--- src/rtl/cpu2fpga_pcie_pkg.sv ---
// cpu2fpga_pcie_pkg: shared types for the TX fetch engine.
// RDDM descriptor layout, completion ids, FSM states, flit constants.
package cpu2fpga_pcie_pkg;

    localparam logic [7:0] RDDM_DONE_ID = 8'h01;
    localparam logic [7:0] RDDM_LOW_ID  = 8'h02;
    localparam int         FLIT_BYTES   = 64;
    localparam int         FLIT_SHIFT   = 6;

    typedef struct packed {
        logic [18:0] rsvd;
        logic        immediate;
        logic [7:0]  desc_id;
        logic [63:0] dst_addr;
        logic [63:0] saddr_data;
        logic [17:0] nb_dwords;
    } pcie_desc_t;

    typedef enum logic [2:0] {
        ST_IDLE,
        ST_CALC,
        ST_DESC,
        ST_DESC_WRAP,
        ST_WAIT
    } state_t;

    function automatic logic [31:0] umin(input logic [31:0] a,
                                         input logic [31:0] b);
        return (a < b) ? a : b;
    endfunction

endpackage

--- src/rtl/cpu2fpga_buf_tracker.sv ---
// cpu2fpga_buf_tracker: BRAM ring occupancy and write pointer.
// Reports how many flits fit before the ring is full or wraps.
module cpu2fpga_buf_tracker #(
    parameter int BUF_AWIDTH = 9
) (
    input  logic                  clk,
    input  logic                  rst_n,
    input  logic                  i_alloc,
    input  logic [BUF_AWIDTH:0]   i_alloc_size,
    input  logic                  i_free,
    input  logic [BUF_AWIDTH:0]   i_free_size,
    input  logic                  i_advance,
    input  logic [BUF_AWIDTH:0]   i_adv_size,
    output logic [BUF_AWIDTH-1:0] o_wr_ptr,
    output logic [BUF_AWIDTH:0]   o_bram_room
);

    localparam logic [BUF_AWIDTH:0] DEPTH = {1'b1, {BUF_AWIDTH{1'b0}}};

    logic [BUF_AWIDTH:0]   r_buf_used;
    logic [BUF_AWIDTH-1:0] r_wr_ptr;
    logic [BUF_AWIDTH:0]   w_used_add;
    logic [BUF_AWIDTH:0]   w_used_nxt;
    logic [BUF_AWIDTH:0]   w_room_used;
    logic [BUF_AWIDTH:0]   w_room_ptr;

    // Next occupancy: allocation first, then a saturating release
    always_comb begin
        w_used_add = r_buf_used + (i_alloc ? i_alloc_size : '0);
        w_used_nxt = w_used_add;
        if (i_free) begin
            w_used_nxt = (i_free_size > w_used_add) ? '0
                       : w_used_add - i_free_size;
        end
        w_room_used = DEPTH - r_buf_used;
        w_room_ptr  = DEPTH - {1'b0, r_wr_ptr};
        o_bram_room = (w_room_used < w_room_ptr) ? w_room_used : w_room_ptr;
    end

    // Occupancy and write pointer registers
    always_ff @(posedge clk or negedge rst_n) begin
        if (!rst_n) begin
            r_buf_used <= '0;
            r_wr_ptr   <= '0;
        end else begin
            r_buf_used <= w_used_nxt;
            if (i_advance) begin
                r_wr_ptr <= r_wr_ptr + BUF_AWIDTH'(i_adv_size);
            end
        end
    end

    assign o_wr_ptr = r_wr_ptr;

endmodule

--- src/rtl/cpu2fpga_pcie.sv ---
// cpu2fpga_pcie: host TX ring to FPGA BRAM fetch engine.
// Issues RDDM descriptors for pending flits, splitting at host wrap.
module cpu2fpga_pcie
    import cpu2fpga_pcie_pkg::*;
#(
    parameter int          RB_AWIDTH    = 10,
    parameter int          BUF_AWIDTH   = 9,
    parameter int          MAX_XFER     = 64,
    parameter logic [31:0] EP_BASE_ADDR = 32'h0008_0000
) (
    input  logic                  clk,
    input  logic                  rst_n,
    input  logic [RB_AWIDTH-1:0]  tail,
    input  logic                  tail_valid,
    input  logic [63:0]           kmem_addr,
    input  logic [RB_AWIDTH:0]    rb_size,
    output logic [RB_AWIDTH-1:0]  out_head,
    input  logic                  rddm_desc_ready,
    output logic                  rddm_desc_valid,
    output logic [173:0]          rddm_desc_data,
    input  logic                  rddm_status_valid,
    input  logic [7:0]            rddm_status_id,
    input  logic                  buf_free_valid,
    input  logic [BUF_AWIDTH:0]   buf_free_size,
    output logic                  fetch_done,
    output logic [BUF_AWIDTH-1:0] fetch_base_addr,
    output logic [BUF_AWIDTH:0]   fetch_size,
    output logic [31:0]           dma_queue_full_cnt,
    output logic [31:0]           fpga_buf_full_cnt
);

    state_t                r_state;
    state_t                w_state_nxt;
    logic [RB_AWIDTH-1:0]  r_tail;
    logic [RB_AWIDTH-1:0]  r_head;
    logic [BUF_AWIDTH:0]   r_xfer;
    logic                  r_wrap;
    logic                  r_rdy_d1;
    logic                  r_rdy_d2;
    logic                  r_desc_valid;
    pcie_desc_t            r_desc;
    logic                  r_fetch_done;
    logic [BUF_AWIDTH-1:0] r_fetch_base;
    logic [BUF_AWIDTH:0]   r_fetch_size;
    logic [31:0]           r_dq_cnt;
    logic [31:0]           r_bf_cnt;

    logic [RB_AWIDTH:0]    w_pending;
    logic [BUF_AWIDTH-1:0] w_wr_ptr;
    logic [BUF_AWIDTH:0]   w_room;
    logic [31:0]           w_xfer_c;
    logic [31:0]           w_calc_end;
    logic [31:0]           w_end;
    logic [31:0]           w_low;
    logic [31:0]           w_high;
    logic [31:0]           w_head_nxt;
    logic [63:0]           w_src_lo;
    logic [63:0]           w_src_hi;
    logic [63:0]           w_dst;
    logic                  w_dma_ctrl_ready;
    logic                  w_issue;
    logic                  w_issue_hi;
    logic                  w_done;
    logic                  w_calc_ok;
    logic                  w_dq_stall;
    logic                  w_bf_stall;
    pcie_desc_t            w_desc;

    cpu2fpga_buf_tracker #(
        .BUF_AWIDTH (BUF_AWIDTH)
    ) u_buf (
        .clk          (clk),
        .rst_n        (rst_n),
        .i_alloc      (w_issue),
        .i_alloc_size (r_xfer),
        .i_free       (buf_free_valid),
        .i_free_size  (buf_free_size),
        .i_advance    (w_done),
        .i_adv_size   (r_xfer),
        .o_wr_ptr     (w_wr_ptr),
        .o_bram_room  (w_room)
    );

    assign w_dma_ctrl_ready = rddm_desc_ready & r_rdy_d2;

    // Fetch sizing, host/BRAM addresses and head advance
    always_comb begin
        w_pending = (r_tail >= r_head)
                  ? ({1'b0, r_tail} - {1'b0, r_head})
                  : (rb_size - {1'b0, r_head} + {1'b0, r_tail});
        w_xfer_c   = umin(umin(32'(w_pending), 32'(MAX_XFER)), 32'(w_room));
        w_calc_end = 32'(r_head) + w_xfer_c;
        w_end      = 32'(r_head) + 32'(r_xfer);
        w_low      = 32'(rb_size) - 32'(r_head);
        w_high     = 32'(r_xfer) - w_low;
        w_head_nxt = (w_end >= 32'(rb_size)) ? w_end - 32'(rb_size) : w_end;
        w_src_hi   = kmem_addr + 64'(FLIT_BYTES);
        w_src_lo   = w_src_hi + (64'(r_head) << FLIT_SHIFT);
        w_dst      = 64'(EP_BASE_ADDR) + (64'(w_wr_ptr) << FLIT_SHIFT);
    end

    // Descriptor contents for the current issue slot
    always_comb begin
        w_desc = '0;
        w_desc.immediate = 1'b0;
        if (r_state == ST_DESC_WRAP) begin
            w_desc.desc_id    = RDDM_DONE_ID;
            w_desc.saddr_data = w_src_hi;
            w_desc.dst_addr   = w_dst + (64'(w_low) << FLIT_SHIFT);
            w_desc.nb_dwords  = 18'(w_high << 4);
        end else if (r_wrap) begin
            w_desc.desc_id    = RDDM_LOW_ID;
            w_desc.saddr_data = w_src_lo;
            w_desc.dst_addr   = w_dst;
            w_desc.nb_dwords  = 18'(w_low << 4);
        end else begin
            w_desc.desc_id    = RDDM_DONE_ID;
            w_desc.saddr_data = w_src_lo;
            w_desc.dst_addr   = w_dst;
            w_desc.nb_dwords  = 18'(32'(r_xfer) << 4);
        end
    end

    // Next-state and strobe decode
    always_comb begin
        w_state_nxt = r_state;
        w_issue     = 1'b0;
        w_issue_hi  = 1'b0;
        w_done      = 1'b0;
        w_calc_ok   = 1'b0;
        w_dq_stall  = 1'b0;
        w_bf_stall  = 1'b0;
        unique case (r_state)
            ST_IDLE: begin
                if (w_pending != '0) w_state_nxt = ST_CALC;
            end
            ST_CALC: begin
                if (w_xfer_c == '0) begin
                    w_bf_stall = 1'b1;
                end else begin
                    w_calc_ok   = 1'b1;
                    w_state_nxt = ST_DESC;
                end
            end
            ST_DESC: begin
                if (w_dma_ctrl_ready) begin
                    w_issue     = 1'b1;
                    w_state_nxt = r_wrap ? ST_DESC_WRAP : ST_WAIT;
                end else begin
                    w_dq_stall = 1'b1;
                end
            end
            ST_DESC_WRAP: begin
                if (w_dma_ctrl_ready) begin
                    w_issue_hi  = 1'b1;
                    w_state_nxt = ST_WAIT;
                end else begin
                    w_dq_stall = 1'b1;
                end
            end
            ST_WAIT: begin
                if (rddm_status_valid && rddm_status_id == RDDM_DONE_ID) begin
                    w_done      = 1'b1;
                    w_state_nxt = ST_IDLE;
                end
            end
            default: w_state_nxt = ST_IDLE;
        endcase
    end

    // State, fetch bookkeeping, descriptor and status registers
    always_ff @(posedge clk or negedge rst_n) begin
        if (!rst_n) begin
            r_state      <= ST_IDLE;
            r_tail       <= '0;
            r_head       <= '0;
            r_xfer       <= '0;
            r_wrap       <= 1'b0;
            r_rdy_d1     <= 1'b0;
            r_rdy_d2     <= 1'b0;
            r_desc_valid <= 1'b0;
            r_desc       <= '0;
            r_fetch_done <= 1'b0;
            r_fetch_base <= '0;
            r_fetch_size <= '0;
            r_dq_cnt     <= '0;
            r_bf_cnt     <= '0;
        end else begin
            r_state      <= w_state_nxt;
            r_rdy_d1     <= rddm_desc_ready;
            r_rdy_d2     <= r_rdy_d1;
            r_desc_valid <= w_issue | w_issue_hi;
            r_fetch_done <= w_done;
            if (tail_valid) r_tail <= tail;
            if (w_calc_ok) begin
                r_xfer <= (BUF_AWIDTH + 1)'(w_xfer_c);
                r_wrap <= (w_calc_end > 32'(rb_size));
            end
            if (w_issue | w_issue_hi) r_desc <= w_desc;
            if (w_done) begin
                r_head       <= RB_AWIDTH'(w_head_nxt);
                r_fetch_base <= w_wr_ptr;
                r_fetch_size <= r_xfer;
            end
            if (w_dq_stall) r_dq_cnt <= r_dq_cnt + 32'd1;
            if (w_bf_stall) r_bf_cnt <= r_bf_cnt + 32'd1;
        end
    end

    assign out_head           = r_head;
    assign rddm_desc_valid    = r_desc_valid;
    assign rddm_desc_data     = r_desc;
    assign fetch_done         = r_fetch_done;
    assign fetch_base_addr    = r_fetch_base;
    assign fetch_size         = r_fetch_size;
    assign dma_queue_full_cnt = r_dq_cnt;
    assign fpga_buf_full_cnt  = r_bf_cnt;

endmodule

--- config.mk ---
export PLATFORM = ihp-sg13g2
export DESIGN_NAME = cpu2fpga_pcie
export DESIGN_NICKNAME = d
export VERILOG_FILES = /design/src/rtl/cpu2fpga_pcie_pkg.sv /design/src/rtl/cpu2fpga_buf_tracker.sv /design/src/rtl/cpu2fpga_pcie.sv
export SDC_FILE = /design/constraint.sdc
export NUM_CORES = 1
export LEC_CHECK = 0
export BUFFER_PORTS_ARGS = -buffer_cell sg13g2_buf_2
export CAP_MARGIN = 15
export CORE_ASPECT_RATIO = 0.8
export CORE_MARGIN = 25
export CORE_UTILIZATION = 50
export CTS_CLUSTER_SIZE = 8
export DETAILED_ROUTE_END_ITERATION = 8
export PLACE_DENSITY = 0.76
export RECOVER_POWER = 25
export SLEW_MARGIN = 30
export SYNTH_ARGS = -nofsm -noshare
export SYNTH_HDL_FRONTEND = slang
export SYNTH_SLANG_ARGS = --single-unit
export TNS_END_PERCENT = 1
--- constraint.sdc ---
create_clock -name clk -period 4.3 [get_ports clk]
set_input_delay 0.86 -clock clk [delete_from_list [all_inputs] [get_ports clk]]
set_output_delay 0.86 -clock clk [all_outputs]
set_load 0.005 [all_outputs]
Word level (Yosys, flattened, before mapping)
Cells that the tools add are included.
- muxes and demuxes: 28
- bitwise logic cells: 2
- order comparisons: 7
- add/sub/neg operators: 19
- eq/ne operators: 10
- reduce and logical (&&, ||, !) cells: 6
- operators with widths (operator ; count):
    $mux 148 ; 2
    $add 32x1->32 const B ; 2
    $add 64x16->64 ; 1
    $add 64x7->64 const B ; 1
    $mux 10 ; 5
    $add 21x38->39 ; 1
    $mux 11 ; 3
    $logic_not 32->1 ; 1
    $add 20x15->21 const A ; 1
    $sub 10x10->10 ; 2
    $mux 3 ; 6
    $pmux 3 s5 ; 1
    $sub 11x12->13 ; 1
    $add 10x11->12 ; 1
    $gt 12x11->1 ; 1
    $sub 11x10->12 ; 1
    $add 10x10->11 ; 1
    $add 11x10->11 ; 1
    $ge 11x11->1 ; 1
    $lt 11x10->1 ; 1
    $lt 11x7->1 const B ; 1
    $mux 1 ; 11
    $reduce_bool 11->1 ; 1
    $sub 10x10->11 ; 1
    other kinds (19) ; 24
- bits of input ports: 109
- logic and storage cells: 91
- output and inout port bits: 269
- flip-flop bits (word level): 294

Depth between registers and ports, before layout
Gate-level depths: netlist of run 1.
- depth after elaboration: 10
- depth in mapped cells: 33

By module
A second synthesis of run 1 with hierarchy kept.
- cells, all modules: 2436
- area total of the unflattened synthesis: 32998.9 sq um
- modules (own cells, without submodules) (module ; cells an instance ; instances ; sequential area each (sq um) ; area an instance (sq um)):
    cpu2fpga_pcie ; 1997 ; 1 ; 10189.7 ; 27882.6
    cpu2fpga_buf_tracker ; 439 ; 1 ; 930.8 ; 5116.3

Worst setup path before layout of run 1
Ideal clock, no wire load.
- kind: input to register
- start point: input rb_size[7]
- end point: register r_bf_cnt[31], in the netlist fpga_buf_full_cnt[31]
- arrival time: 4.444 ns
- stages on the path: 29
- path slack: -0.267 ns
- setup time: 0.123 ns
- data required time: 4.177 ns
- cell sequence: buf_4 -> xor2_1 -> xor2_1 -> mux2_1 -> a221oi_1 -> buf_2 -> and3_1 -> buf_2 -> nand2_1 -> a21o_1 -> and4_1 -> buf_1 -> nor3_2 -> a221oi_1 -> nor4_2 -> o21ai_1 -> buf_4 -> mux2_1 -> nor4_2 -> and3_2 -> and4_1 -> buf_8 -> nand4_1 -> nor2_2 -> and2_1 -> buf_4 -> nand3_1 -> nor2_2 -> xor2_1
- word-level cells in the longest chain between the ends: 10
- RTL lines (element ; RTL line ; source):
    start: declaration ; cpu2fpga_pcie.sv:16 ; input logic [RB_AWIDTH:0] rb_size,
    $sub 11x10->11 * ; cpu2fpga_pcie.sv:90 ; : (rb_size - {1'b0, r_head} + {1'b0, r_tail});
    $add 11x10->11 * ; cpu2fpga_pcie.sv:90 ;
    $mux 11 * ; cpu2fpga_pcie.sv:89 ; ? ({1'b0, r_tail} - {1'b0, r_head})
    $lt 11x7->1 ; cpu2fpga_pcie_pkg.sv:29 ; return (a < b) ? a : b;
    $mux 11 * ; cpu2fpga_pcie_pkg.sv:29 ;
    $lt 11x10->1 ; cpu2fpga_pcie_pkg.sv:29 ;
    $mux 11 * ; cpu2fpga_pcie_pkg.sv:29 ;
    $logic_not 32->1 * ; cpu2fpga_pcie.sv:138 ; if (w_xfer_c == '0) begin
    $mux 1 * ; cpu2fpga_pcie.sv:138 ;
    $mux 1 * ; cpu2fpga_pcie.sv:133 ; unique case (r_state)
    end signal: assignment ; cpu2fpga_pcie.sv:206 ; if (w_bf_stall) r_bf_cnt <= r_bf_cnt + 32'd1;
    end: declaration ; cpu2fpga_pcie.sv:46 ; logic [31:0] r_bf_cnt;
Mark *: on every way between the ends. The rest lies on a longest branch, timed or not.
A chain may end at the register's enable or synchronous reset.

Worst setup path after layout of run 1
- start point: input rb_size[1]
- end point: register r_bf_cnt[31], in the netlist fpga_buf_full_cnt[31]
The elaborated chain is that of the path after synthesis.

==> impl_metrics.yaml, run 1 <==
run_status:
  status: "finished, violations left"
  violations: "negative setup slack"
drt:
  drt_pre_antenna_iters: 5
  ant_nets: 0
  dr_wl_metal4_um: 4030
  wl_metal2_um: 42100
  drc: 0
  vias: 17900
  routed_wl_um: 84200
  initialDrtViolationCount: 1175
  dr_wl_metal3_um: 38000
  wl_per_cell_um: 29.8
  viasPerCell: 6.34
sta:
  setup-tns-final_ps: -105
  fmaxAchievable_ghz: 0.229
  worst_slack_ps: -61.9
  fin_skew_ps: 12.6
  fin_crit_ps: 4360
  hold_viol_final: 0
  drv_fanout: 0
  tightestPinTransition_ps: 349
  drv_slew: 0
  relSlewSlack_pct: 86.1
  finalSetupViolCount: 2
  finalCritPeriodShare_pct: 101
  rsz0062_at_grt: "true"
global_routing:
  grt_pass1_vias: 17200
  antenna_found_initial: 0
  grt_max_degree: 9
  grt_usage_pct: 11.2
  grt-ovfl-total: 0
  grt_pass1_wl_um: 124000
floorplan:
  fp.dieH_um: 278
  coreArea_um2: 63500
  ios: 378
  row_count: 59
  die_area_um2: 93200
  die_w_um: 335
  start_util_pct: 51.2
  tap_cells: 0
yosys:
  ys_ff_latch: 227
  syn_area_um2: 32500
  synth_top_flop_cell: "dfrbpq_1"
  ys_types: 38
  synthCells: 2400
  seq_area_frac_synth_pct: 34.2
  yosysWarnings: 1
  syn_area_per_cell_um2: 13.6
cts:
  cts.path.max_buffers: 3
  numCtsBuffers: 38
  hold_buffers: 0
  cts_htree_levels: 3
  cts_root_buffer: "buf_16"
  clock-sinks: 227
  clock_latency_ps: 270
  clk_pin_slew_worst_paths_ps: 20
  cts_tree: "done"
placement:
  port-buffer-count: 295
  gp_congestion: 0.600
  dp_hpwl_um: 69600
layout:
  regArea_um2: 11100
  final_layout_size_suffix_gt1_share_pct: 12.7
  diodes: 0
  nFillCells: 3499
  multi_input_area_um2: 18000
  finalNetCount: 2929
  area_growth_pct: 15.4
setup_path:
  worstSetupPathType: "input pin to flop"
  critPathMaxFanout: 5
  arrival_ps: 4490
  end_kind: "flop"
  cp_common_cell: "a221oi_1"
  slowest_delay_ps: 230
  critPathRequiredTime_ps: 4430
  cp-start-kind: "input pin"
  slowest_stage: "o21ai_1"
min_path:
  hp-class: "flop to flop"
power_and_ir_drop:
  irDropWorstVdd_mv: 6.46
  leakagePower_nw: 1830
  finalPower_mw: 8.31
  p_per_area_nw_per_um2: 221
run:
  drv_cap: 0
==> layout by cell type (no fill, tap or decap), drive strengths merged, types with 28 or more instances in the layout <==
| master | netlist | final |
|---|---|---|
| a21o | 45 | 45 |
| a21oi | 136 | 136 |
| a221oi | 36 | 36 |
| a22oi | 36 | 36 |
| and2 | 44 | 44 |
| and3 | 28 | 28 |
| buf | 358 | 699 |
| dfrbpq | 227 | 227 |
| inv | 101 | 101 |
| mux2 | 62 | 62 |
| nand2 | 283 | 283 |
| nand2b | 40 | 40 |
| nand3 | 94 | 94 |
| nand4 | 37 | 37 |
| nor2 | 150 | 150 |
| nor2b | 32 | 32 |
| nor3 | 66 | 66 |
| nor4 | 39 | 39 |
| o21ai | 212 | 212 |
| or2 | 34 | 34 |
| tielo | 1 | 82 |
| xnor2 | 199 | 199 |
| xor2 | 83 | 83 |
==> kinds of logic (layout without fill, tap and decap cells) <==
| logic type | count (synthesis) | count (layout) | share of synthesized area, % |
|---|---|---|---|
| compound gates | 465 | 465 | 14.4 |
| other cells | 1 | 82 | 0.0223 |
| flops | 227 | 227 | 34.2 |
| xor+xnor | 282 | 282 | 12.6 |
| mux | 62 | 62 | 3.46 |
| buf+inv | 459 | 800 | 10.8 |
| simple gates | 904 | 904 | 24.6 |
==> final cells by class <==
| cell class | count | area share, % |
|---|---|---|
| repair buffers | 657 | 14.2 |
| flip-flops and latches | 227 | 29.6 |
| clock buffers | 42 | 5.07 |
| multi-input cells | 1713 | 48.0 |
| inverters | 101 | 1.47 |
| tie cells | 82 | 1.59 |
==> path summary, 6_finish.rpt <==
path / start / end / slack [ps] / cells past startpoint
setup reg to reg: out_head[1] / fpga_buf_full_cnt[31] / 30 / 25
setup / recovery: rb_size[1] / fpga_buf_full_cnt[31] / -60 / 26
hold / removal: r_rdy_d1 / r_rdy_d2 / 200 / 0
max in group asynchronous: rst_n / rddm_desc_data[51] / 2310 / 5
hold reg to reg: r_rdy_d1 / r_rdy_d2 / 200 / 0
min in group asynchronous: rst_n / fetch_base_addr[1] / 970 / 1
==> sequential cells by signal (all words and copies together), names as in the netlist, 7 cells and up <==
register,cells
u_buf.r_buf_used,10
rddm_desc_data,93
u_buf.o_wr_ptr,9
r_xfer,7
out_head,10
dma_queue_full_cnt,32
fetch_base_addr,9
fetch_size,7
r_tail,10
fpga_buf_full_cnt,32
==> synth_stat cells, drive strengths merged (28+ instances only) <==
library cell	count	share of area, %
nor2b	32	0.89
a221oi	36	1.6
a21o	45	1.8
a21oi	136	3.9
nand2b	40	1.1
dfrbpq	227	34
o21ai	212	5.9
buf	358	9.1
mux2	62	3.5
a22oi	36	1.2
or2	34	0.95
xor2	83	3.7
xnor2	199	8.9
nand4	37	1.2
and2	44	1.2
and3	28	1.1
nor4	39	1.4
nor2	150	3.4
nand2	283	6.3
nand3	94	2.6
inv	101	1.7
nor3	66	1.9
==> power breakdown <==
group / switching (mW) / total [mW] / internal [mW]
Combinational: 1.42 / 2.42 / 1.00
Sequential: 0.236 / 3.77 / 3.54
Clock: 0.693 / 2.12 / 1.42
Total: 2.35 / 8.31 / 5.96
==> per-layer routing <==
| layer | track usage (%) | part of all wire [%] |
|---|---|---|
| Metal3 | 18.6 | 45 |
| Metal5 | 0 | 0.050 |
| Metal2 | 26.8 | 50 |
| Metal4 | 0.357 | 4.8 |
==> metrics by stage <==
step | hold slack, ps | worst slack [ps] | util (%) | cell area (µm²) | std cells
6_report | 195 | -61.9 | 59.1 | 37500 | 2822
5_1_grt | 202 | -227 | 59.1 | 37500 | 2822
4_1_cts | 197 | 16.9 | 58.9 | 37400 | 2806
3_5_place_dp | 187 | -253 | 55.9 | 35500 | 2764
3_3_place_gp | 185 | -65.3 | 55.9 | 35500 | 2764
2_1_floorplan | 184 | -28.5 | - | 33200 | 2481
==> critical path: cells and delay by family <==
kind | cells | cell delay, ps
simple gates | 12 | 1550
compound gates | 6 | 1140
buf+inv | 5 | 470
mux | 1 | 230
xor+xnor | 2 | 220
==> what timing repair did <==
action                                 in CTS  in global routing
gates resized for setup                     1                 30
pin swaps                                   0                 36
cloned                                      0                  0
endpoints found under the hold margin       0                  0
setup buffers                               0                 16
setup endpoints to repair                   1                 45
Note: power is estimated with default switching activity, not from simulation.
==> run 2, diff against run 1 <==
- REMOVE_ABC_BUFFERS: not set -> 1
==> impl_metrics.yaml, run 2 (same netlist as run 1, synthesis figures left out) <==
layout:
  final_layout_size_suffix_gt1_share_pct: 13.1
  largest_reg_flops: 93
  area_growth_pct: 16.5
  fin_cells: 2863
  final_area_um2: 37900
  diodes: 0
  final_cell_mix: "buf_1, nand2_1, buf_2"
  final_common_cell: "buf_1"
  finalNetCount: 2970
sta:
  fin_skew_ps: 9.15
  worst_slack_ps: 11.7
  tightestPinTransition_ps: 465
  finalCritPeriodShare_pct: 99.7
  fmaxAchievable_ghz: 0.233
  setup-tns-final_ps: 0
  finalSetupViolCount: 0
  relSlewSlack_pct: 81.4
  drv_fanout: 0
  hold_viol_final: 0
  drv_slew: 0
  fin_crit_ps: 4290
  rsz0062_at_grt: "true"
setup_path:
  arrival_ps: 4420
  critPathMaxFanout: 5
  critPathRequiredTime_ps: 4430
  slowest_stage: "a221oi_1"
  cp-start-kind: "input pin"
  slowest_delay_ps: 190
  end_kind: "flop"
  worstSetupPathType: "input pin to flop"
cts:
  clock_latency_ps: 260
  hold_buffers: 0
  cts_root_buffer: "buf_16"
  clk_pin_slew_worst_paths_ps: 20
  cts_tree: "done"
  cts_htree_levels: 3
  clock-sinks: 227
  numCtsBuffers: 38
  cts.path.max_buffers: 3
drt:
  initialDrtViolationCount: 1185
  vias: 17900
  viasPerCell: 6.26
  drc: 0
  wl_per_cell_um: 29.3
  drt_pre_antenna_iters: 5
  ant_nets: 0
  routed_wl_um: 83900
  dr_wl_metal4_um: 3610
  dr_wl_metal3_um: 39200
  wl_metal2_um: 40700
power_and_ir_drop:
  p_switching_mw: 2.36
  leakagePower_nw: 1820
  comb_power_share_pct: 29.6
  seqPwrFrac_pct: 45.1
  swShare_pct: 28.3
  p_clk_share_pct: 25.3
  irDropWorstVdd_mv: 6.83
  p_per_area_nw_per_um2: 220
  p_int_mw: 5.99
floorplan:
  fp.dieH_um: 278
  die_area_um2: 93200
  tap_cells: 0
  ios: 378
  coreArea_um2: 63500
  row_count: 59
  die_w_um: 335
  start_util_pct: 51.2
placement:
  dp_hpwl_um: 69700
  place_area_um2: 35700
  dp_worst_setup_slack_ps: -298
  port-buffer-count: 295
  dp.cells: 2800
  gp_congestion: 0.599
global_routing:
  grt_pass1_wl_um: 124000
  antenna_found_initial: 0
  grt_pass1_vias: 17600
  grt_max_degree: 9
  grt-ovfl-total: 0
  grt_usage_pct: 11.3
run:
  drv_cap: 0
run_status:
  status: "finished, final reports clean"
min_path:
  hp-class: "flop to flop"
run 2: power by group through the flow:
stage	sequential (mW)	combinational [mW]	clock, mW
floorplan	3.77	1.30	0
global placement	3.77	2.34	0
detailed placement	3.78	2.41	0
CTS	3.77	2.44	2.12
global route	3.81	2.71	2.20
finish	3.76	2.47	2.11
run 2: area by class of cell:
class | count | area [µm²]
inverters | 101 | 553
repair buffers | 698 | 5640
multi-input cells | 1713 | 18100
flip-flops and latches | 227 | 11100
tie cells | 82 | 595
fillers | 3431 | 25600
clock buffers | 42 | 1910
run 2: routing by layer:
metal	track usage, %	vias to the layer above	share of wire (%)
Metal4	0.215	24	4.3
Metal2	26.0	8292	49
Metal5	0.0807	-	0.38
Metal3	19.4	658	47
Metal1	-	8947	-
run 2: repair_timing:
item / in CTS / in global routing
setup buffers: 2 / 19
endpoints found under the setup margin: 2 / 32
pin swaps: 1 / 48
resized for setup: 1 / 42
run 2: critical path, delay by kind of cell:
| family | cells | cell delay [ps] |
|---|---|---|
| and+or+nand+nor | 9 | 1040 |
| xor gates and xnor gates | 3 | 420 |
| AOI/OAI and AO/OA | 9 | 1020 |
| buffers and inverters | 8 | 940 |
| muxes | 1 | 140 |
run 2: per-stage QoR:
step / hold slack [ps] / utilization, % / power (mW)
after floorplan: 184 / - / 5.07
after global placement: 193 / 56.2 / 6.11
after global routing: 213 / 59.7 / 8.71
after CTS: 206 / 59.2 / 8.32
final: 201 / 59.7 / 8.35
after detailed placement: 192 / 56.2 / 6.20
run 2: path summary, 6_finish.rpt:
check,start,slack (ps),endpoint,cells after the start
max in group asynchronous,rst_n,2330,rddm_desc_data[26],5
setup reg to reg,out_head[1],120,r_wrap,31
hold reg to reg,r_rdy_d1,200,r_rdy_d2,0
hold / removal,r_rdy_d1,200,r_rdy_d2,0
setup / recovery,rb_size[7],10,r_wrap,30
min in group asynchronous,rst_n,960,rddm_desc_data[54],1
